## src/rtl/iop_dispatch.sv

```systemverilog
// rtl/iop_dispatch.sv - in-order dispatch queue between decode and two reservation stations
//
// Purpose:
//   Buffers decoded internal operations {iop, init, pc, k16} in a DEPTH-entry
//   FIFO and hands the head entry to whichever station raises id_feed,
//   alternating round-robin when both stations request in the same cycle.
//
// Ports:
//   clk, a_rst          clock; asynchronous active-high reset
//   flush               synchronous queue clear (suppresses push and ack)
//   dec_valid/dec_ready decoder handshake; dec_ready = ~full & ~flush
//   dec_iop/iop_init/pc/k16  entry fields from the decoder
//   st_feed[1:0]        per-station work request (id_feed)
//   st_ack[1:0]         per-station grant (id_ack), one-hot or zero
//   st_iop/iop_init/pc/k16   head entry, zero while the queue is empty
//   count               number of occupied entries

module iop_dispatch #(
  parameter int DEPTH = 4,
  parameter int PTR_W = 2
) (
  input  logic             clk,
  input  logic             a_rst,
  input  logic             flush,
  input  logic             dec_valid,
  output logic             dec_ready,
  input  logic [31:0]      dec_iop,
  input  logic [2:0]       dec_iop_init,
  input  logic [15:0]      dec_pc,
  input  logic [15:0]      dec_k16,
  input  logic [1:0]       st_feed,
  output logic [1:0]       st_ack,
  output logic [31:0]      st_iop,
  output logic [2:0]       st_iop_init,
  output logic [15:0]      st_pc,
  output logic [15:0]      st_k16,
  output logic [PTR_W:0]   count
);

  localparam int ENTRY_W = 67;
  localparam logic [PTR_W:0] FULL_CNT = (PTR_W+1)'(DEPTH);

  logic [ENTRY_W-1:0] mem_q [DEPTH];

  logic [PTR_W-1:0] rd_ptr_q, rd_ptr_d;
  logic [PTR_W-1:0] wr_ptr_q, wr_ptr_d;
  logic [PTR_W:0]   count_q, count_d;
  logic             rr_q, rr_d;

  logic             full;
  logic             nonempty;
  logic             push;
  logic             pop;
  logic [1:0]       req;
  logic [ENTRY_W-1:0] head;

  assign full      = (count_q == FULL_CNT);
  assign nonempty  = (count_q != '0);
  // Ready is deliberately independent of a same-cycle pop so the decoder
  // never sees a combinational path from the stations.
  assign dec_ready = ~full & ~flush;
  assign push      = dec_valid & dec_ready;
  assign req       = st_feed & {2{nonempty}} & {2{~flush}};
  assign pop       = |st_ack;
  assign count     = count_q;

  // Grant: a lone requester always wins; on contention rr names the winner.
  always_comb begin
    st_ack = 2'b00;
    unique case (req)
      2'b01:   st_ack = 2'b01;
      2'b10:   st_ack = 2'b10;
      2'b11:   st_ack = rr_q ? 2'b10 : 2'b01;
      default: st_ack = 2'b00;
    endcase
  end

  // No bypass: an empty queue shows zeros even while a push is in flight.
  assign head        = nonempty ? mem_q[rd_ptr_q] : '0;
  assign st_iop      = head[66:35];
  assign st_iop_init = head[34:32];
  assign st_pc       = head[31:16];
  assign st_k16      = head[15:0];

  always_comb begin
    rd_ptr_d = rd_ptr_q;
    wr_ptr_d = wr_ptr_q;
    count_d  = count_q;
    rr_d     = rr_q;
    if (flush) begin
      rd_ptr_d = '0;
      wr_ptr_d = '0;
      count_d  = '0;
    end else begin
      if (push) begin
        wr_ptr_d = wr_ptr_q + 1'b1;
      end
      if (pop) begin
        rd_ptr_d = rd_ptr_q + 1'b1;
        // rr points at the loser: station 0 winning hands priority to 1.
        rr_d     = st_ack[0];
      end
      unique case ({push, pop})
        2'b10:   count_d = count_q + 1'b1;
        2'b01:   count_d = count_q - 1'b1;
        default: count_d = count_q;
      endcase
    end
  end

  always_ff @(posedge clk or posedge a_rst) begin
    if (a_rst) begin
      rd_ptr_q <= '0;
      wr_ptr_q <= '0;
      count_q  <= '0;
      rr_q     <= 1'b0;
    end else begin
      rd_ptr_q <= rd_ptr_d;
      wr_ptr_q <= wr_ptr_d;
      count_q  <= count_d;
      rr_q     <= rr_d;
    end
  end

  // Entry storage is never cleared; count gates visibility of stale data.
  always_ff @(posedge clk) begin
    if (push) begin
      mem_q[wr_ptr_q] <= {dec_iop, dec_iop_init, dec_pc, dec_k16};
    end
  end

endmodule

```

## config.mk

```make
export PLATFORM = asap7
export DESIGN_NAME = iop_dispatch
export DESIGN_NICKNAME = d
export VERILOG_FILES = /design/src/rtl/iop_dispatch.sv
export SDC_FILE = /design/constraint.sdc
export NUM_CORES = 1
export LEC_CHECK = 0
export ABC_CLOCK_PERIOD_IN_PS = 350
export BUFFER_PORTS_ARGS = -buffer_cell BUFx4_ASAP7_75t_R
export CAP_MARGIN = 20
export CORE_ASPECT_RATIO = 2
export CORE_UTILIZATION = 50
export CORNER = WC
export CTS_BUF_LIST = BUFx4_ASAP7_75t_R
export DETAILED_ROUTE_END_ITERATION = 8
export PLACE_DENSITY = 0.78
export RECOVER_POWER = 25
export SLEW_MARGIN = 20
export SYNTH_ARGS = -nofsm -noshare
export SYNTH_HDL_FRONTEND = slang
export SYNTH_SLANG_ARGS = --single-unit
export TNS_END_PERCENT = 5
```

## constraint.sdc

```tcl
# times in ps, capacitances in fF
create_clock -name clk -period 350 [get_ports clk]
set_clock_uncertainty 15 [all_clocks]
set_input_delay 35 -clock clk [delete_from_list [all_inputs] [get_ports clk]]
set_output_delay 35 -clock clk [all_outputs]
set_load 0.5 [all_outputs]
```

==> results of run 1 <==
## area by class of cell
cell class	count	area, um^2
tap	204	5.95
multi-input combinational	914	90.3
clock inverter	5	0.335
fill	1749	136
timing repair buffer	534	51.8
sequential	276	81.2
inverter	214	9.48
clock buffer	70	7.14
tie	8	0.350
## metal layers
layer,vias up,wire [um],global-route usage
M3,1098,2770,0.292
M5,4,171,0.0326
M2,8678,1540,0.237
M4,154,472,0.0222
M6,0,1,0
M1,6243,-,-
M7,-,0,0
## flip-flops by register name (all words and copies together) (netlist names)
signal	count
mem_q	268
count	3
rd_ptr_q	2
wr_ptr_q	2
rr_q	1
## per-stage QoR
stage                     worst slack [ps]  hold slack, ps
final                                 -206            7.08
after global routing                  -225          -0.302
after CTS                             -201           0.294
after detailed placement             -53.5            66.6
after global placement               -52.7            64.6
after floorplan                      -52.3            18.0
## cells in the mapped netlist
cell / count
AO221x1: 1
BUFx6f: 4
TIEHIx1: 1
OR4x1: 67
AO211x2: 1
BUFx2: 123
INVx2: 2
OA211x2: 139
NAND2x1: 137
BUFx12f: 5
AO21x2: 27
AND3x1: 8
OAI21x1: 2
OR2x2: 1
XNOR2x2: 2
INVx1: 212
AND4x1: 135
BUFx4f: 3
AOI21x1: 3
DFFHQNx1: 268
NOR2x1: 69
BUFx3: 24
AO21x1: 175
OR5x1: 1
AND2x4: 1
OR3x1: 5
AND2x2: 2
OA21x2: 138
DFFASRHQNx1: 8
## logic make-up after synthesis
| logic type | after synthesis |
|---|---|
| compound gates | 486 |
| simple gates | 426 |
| buf+inv | 373 |
| flops | 276 |
| xor+xnor | 2 |
| other cells | 1 |
## power by group through the flow
stage          sequential (uW)  combinational, uW  clock (uW)
2_1_floorplan             1150                469           0
3_3_place_gp              1160                562           0
3_5_place_dp              1160                571           0
4_1_cts                   1140                627         543
5_1_grt                   1150                673         569
6_report                  1140                641         542
## worst max path at each step
stage,to,slack [ps],cells after the start
finish,st_k16[1],-206,7
CTS,st_iop[28],-201,7
global route,st_iop[20],-225,7
floorplan,wr_ptr_q[1],-52,7
global placement,mem_q[2][6],-53,6
detailed placement,mem_q[1][28],-54,6
## critical path, stage by stage (launching register included)
cell and delay, ps:
DFFASRHQNx1 90, BUFx3 41, BUFx12f 35, BUFx6f 39, NAND2x1 15, OA211x2 54, OA21x2 38, BUFx4 39
## timing repair
| item | 4_1_cts | 5_1_grt |
|---|---|---|
| pin swaps | 87 | 14 |
| hold buffers | 219 | 40 |
| setup endpoints to repair | 346 | 347 |
| resized for setup | 87 | 7 |
| endpoints found under the hold margin | 284 | 43 |
| cloned | 8 | 2 |
| setup buffers | 6 | 0 |
==> flow_summary.json, run 1 <==
{
  "wl_per_cell_um": 2.23,
  "cap_violations": 0,
  "layout_common_cells": "283 x BUFx2, 268 x DFFHQNx1, 210 x BUFx4",
  "power.switching_uw": 629,
  "dpl.hpwl_um": 3010,
  "cts_sinks": 276,
  "drc_errors": 0,
  "synthTopCellsByArea": "DFFHQNx1 40%, OA211x2 8.4%, AO21x1 7.9%",
  "drive_above_1_share": 0.461,
  "core_um2": 382,
  "finalMaxSlewViolations": 0,
  "tightest_slew_ps": 179,
  "rsz0062_at_grt": "true",
  "hold_path_class": "input port to flip-flop",
  "status": "complete, but fails checks",
  "clk_root_buffer_cell": "BUFx4",
  "reg2reg_slack_ps": -77,
  "fmax_mhz": 1800,
  "failed_checks": "setup timing",
  "clkTransAtPathRegs_ps": 28,
  "clock_latency_ps": 145,
  "synth.distinct_cells": 29,
  "hold_path_depth": 5,
  "critPathMaxFanout": 11,
  "r2r_cells": 6,
  "final_cell_area_um2": 247,
  "fp.dieW_um": 15.9,
  "antenna-diode-count": 0,
  "synth_top_area_share": 0.403,
  "final_common_cell": "BUFx2",
  "p_seq_frac": 0.490,
  "num_vias": 16177,
  "start_kind": "flip-flop",
  "grt_pass1_vias": 15391,
  "placed_cell_area_um2": 215,
  "fin_setup_tns_ps": -27901,
  "synth_comb_area_leader": "compound AO/OA/AOI/OAI gates",
  "combPwrFrac": 0.276,
  "initial_core_util": 0.507,
  "synth_area_per_cell_um2": 0.124,
  "drtIter0Drc": 325,
  "hold_end": "mem_q[0][19]",
  "post-route-util": 0.645,
  "setup_viol": 346,
  "rows": 102,
  "p_per_area_nw_per_um2": 9420,
  "fin_nets": 2067,
  "cts_max_level": 2,
  "synth_compound_area_frac": 0.254,
  "leakage_uw": 3.37,
  "sw_frac_of_total": 0.271,
  "netlist_instances": 1564,
  "synth_seq_area_share": 0.419,
  "grt_max_degree": 66,
  "clkPwrFrac": 0.233,
  "gr-usage-all-layers": 0.122,
  "routed_via_density": 7.27,
  "reg2reg_to": "mem_q[1][35]",
  "synth_largest_area_cell": "DFFHQNx1",
  "ir_worst_vdd_uv": 3810,
  "port_buffers": 145,
  "ant_nets": 0,
  "dieHeight_um": 29.8,
  "placed_cells": 1875,
  "cp-end-kind": "primary output",
  "stdcell_count": 2225,
  "die_area_um2": 475,
  "startpoint": "rd_ptr_q[0]",
  "total_power_uw": 2320,
  "ys.warnings.count": 1,
  "synth_xor_area_frac": 0.00165,
  "area_growth_pct": 27.2,
  "synth-seq-cells": 276,
  "hold_viol": 0,
  "path_class": "flip-flop to primary output",
  "power.internal_uw": 1690,
  "required_ps": 300,
  "min_period_ps": 556,
  "wirelength_um": 4960,
  "worstReg2RegStart": "count[2]",
  "cts_tree": "built",
  "cp.arrival_ps": 506,
  "cts-buffers-inserted": 46,
  "timing.final.ws_setup_ps": -206,
  "grt-ovfl-total": 0,
  "clock_path_buffers": 3,
  "finalWeightedCongestion": 0.561,
  "synth_fa_ha_area_frac": 0,
  "finalCritPeriodShare": 1.59,
  "slew_headroom": 0.442,
  "yosys.area_share.simple": 0.208,
  "drtPass1Iterations": 6,
  "synth.cell_area_um2": 194,
  "grt_pass1_wl_um": 7570,
  "io_pins": 146,
  "min_from": "dec_pc[3]"
}
Note: power is estimated with default switching activity, not from simulation.
==> run 2: changes to the inputs <==
--- a/config.mk
+++ b/config.mk
@@ -5,7 +5,7 @@
 export SDC_FILE = /design/constraint.sdc
 export NUM_CORES = 1
 export LEC_CHECK = 0
-export ABC_CLOCK_PERIOD_IN_PS = 350
+export ABC_CLOCK_PERIOD_IN_PS = 650
 export BUFFER_PORTS_ARGS = -buffer_cell BUFx4_ASAP7_75t_R
 export CAP_MARGIN = 20
 export CORE_ASPECT_RATIO = 2
@@ -13,8 +13,9 @@
 export CORNER = WC
 export CTS_BUF_LIST = BUFx4_ASAP7_75t_R
 export DETAILED_ROUTE_END_ITERATION = 8
-export PLACE_DENSITY = 0.78
+export PLACE_DENSITY = 0.75
 export RECOVER_POWER = 25
+export SKIP_LAST_GASP = 1
 export SLEW_MARGIN = 20
 export SYNTH_ARGS = -nofsm -noshare
 export SYNTH_HDL_FRONTEND = slang
==> constraint.sdc (replaced) <==
# times in ps, capacitances in fF
create_clock -name clk -period 650 [get_ports clk]
set_clock_uncertainty 15 [all_clocks]
set_input_delay 65 -clock clk [delete_from_list [all_inputs] [get_ports clk]]
set_output_delay 65 -clock clk [all_outputs]
set_load 0.5 [all_outputs]
==> flow_summary.json, run 2 (synthesized netlist as in run 1, its figures left out) <==
{
  "grt-ovfl-total": 0,
  "m2_length_um": 1520,
  "setup_viol": 0,
  "top_layer": "M5",
  "initial_core_util": 0.507,
  "num_vias": 15078,
  "regArea_um2": 81.2,
  "rsz0062_at_grt": "true",
  "finalCritPeriodShare": 0.991,
  "port_buffers": 145,
  "final_common_cell": "DFFHQNx1",
  "clkTransAtPathRegs_ps": 29,
  "area_growth_pct": 17.0,
  "cts_sinks": 276,
  "drtPass1Iterations": 4,
  "largest_reg_flops": 268,
  "ant_nets": 0,
  "route.m3.wl_um": 2450,
  "cts-buffers-inserted": 45,
  "leakage_uw": 2.89,
  "fin_setup_tns_ps": 0,
  "finalMaxSlewViolations": 174,
  "die_area_um2": 475,
  "route.m4.wl_um": 398,
  "ir_worst_vdd_uv": 1660,
  "start_kind": "flip-flop",
  "postCtsSetupBuffers": 0,
  "fill_cells": 1995,
  "core_um2": 382,
  "total_power_uw": 1210,
  "path_class": "flip-flop to primary output",
  "failed_checks": "slew limit",
  "antenna-diode-count": 0,
  "critPathMaxFanout": 37,
  "grt_max_degree": 80,
  "wirelength_um": 4530,
  "hold_viol": 0,
  "cp.arrival_ps": 564,
  "min_period_ps": 644,
  "hold_path_class": "input port to flip-flop",
  "status": "complete, but fails checks",
  "cap_violations": 0,
  "finalWeightedCongestion": 0.580,
  "clock_path_buffers": 3,
  "io_pins": 146,
  "fmax_mhz": 1550,
  "drtIter0Drc": 305,
  "gr-usage-all-layers": 0.113,
  "clock_latency_ps": 140,
  "grt_pass1_wl_um": 7040,
  "layout_common_cells": "268 x DFFHQNx1, 212 x BUFx4, 210 x INVx1",
  "dieHeight_um": 29.8,
  "routed_via_density": 7.31,
  "grt_pass1_vias": 14254,
  "top_register": "mem_q",
  "rows": 102,
  "required_ps": 570,
  "fin_nets": 1902,
  "multi_input_area_um2": 89.9,
  "slew_headroom": -0.522,
  "p_per_area_nw_per_um2": 5360,
  "tightest_slew_ps": 487,
  "clk_root_buffer_cell": "BUFx4",
  "fp.dieW_um": 15.9,
  "cts_max_level": 2,
  "drive_above_1_share": 0.410,
  "wl_per_cell_um": 2.20,
  "cp-end-kind": "primary output",
  "drc_errors": 0,
  "cts_tree": "built",
  "dpl.hpwl_um": 2610
}
-- run 2: path summary, 6_finish.rpt --
kind                                   start           end  slack (ps)  cells after the start
worst max register to register   wr_ptr_q[1]  mem_q[2][45]          15                      4
worst min-delay path             dec_iop[22]  mem_q[3][57]          13                      4
max in group asynchronous              a_rst   wr_ptr_q[0]         551                      6
worst min register to register  mem_q[2][28]  mem_q[2][28]          65                      1
min in group asynchronous              a_rst          rr_q          37                      6
worst max-delay path             rd_ptr_q[0]    st_k16[11]           6                      6
-- run 2: layer usage --
layer	up-vias	GRT usage
M1	5916	-
M2	8124	0.233
M3	905	0.258
M4	133	0.0206
M5	0	0.0305
M6	0	0
M7	-	0
-- run 2: area by class of cell --
type	instances	share of cell area
clock buffers	67	0.0301
clock inverters	10	0.00257
inverters	214	0.0417
multi-input cells	914	0.397
flip-flops and latches	276	0.358
well taps	204	0.0262
tie cells	8	0.00154
repair buffers	370	0.143
-- run 2: repair_timing --
| item | in CTS | in global routing |
|---|---|---|
| hold buffers | 164 | 21 |
| endpoints found under the hold margin | 284 | 38 |
| setup endpoints to repair | 1 | 51 |
| gates resized for setup | 2 | 4 |
-- run 2: worst max-delay path, cell delays in order, from the launching register on --
cell         delay, ps
DFFASRHQNx1         98
BUFx2               54
BUFx3               92
NAND2x1             27
OA211x2             58
OA21x2              37
BUFx4               39
-- run 2: where the power goes --
part / switching (uW) / internal (uW)
Sequential: 50.4 / 562
Clock: 139 / 146
Combinational: 140 / 175
Total: 329 / 883
-- run 2: metrics by stage --
stage	worst slack [ps]	utilization	hold slack (ps)	std cells	cell area, um^2
2_1_floorplan	235	-	48.0	1571	194
3_3_place_gp	155	0.537	64.9	1799	205
3_5_place_dp	152	0.537	64.8	1799	205
4_1_cts	0.0404	0.588	0.299	2040	225
5_1_grt	-17.4	0.593	0.225	2063	227
6_report	5.93	0.593	12.8	2063	227
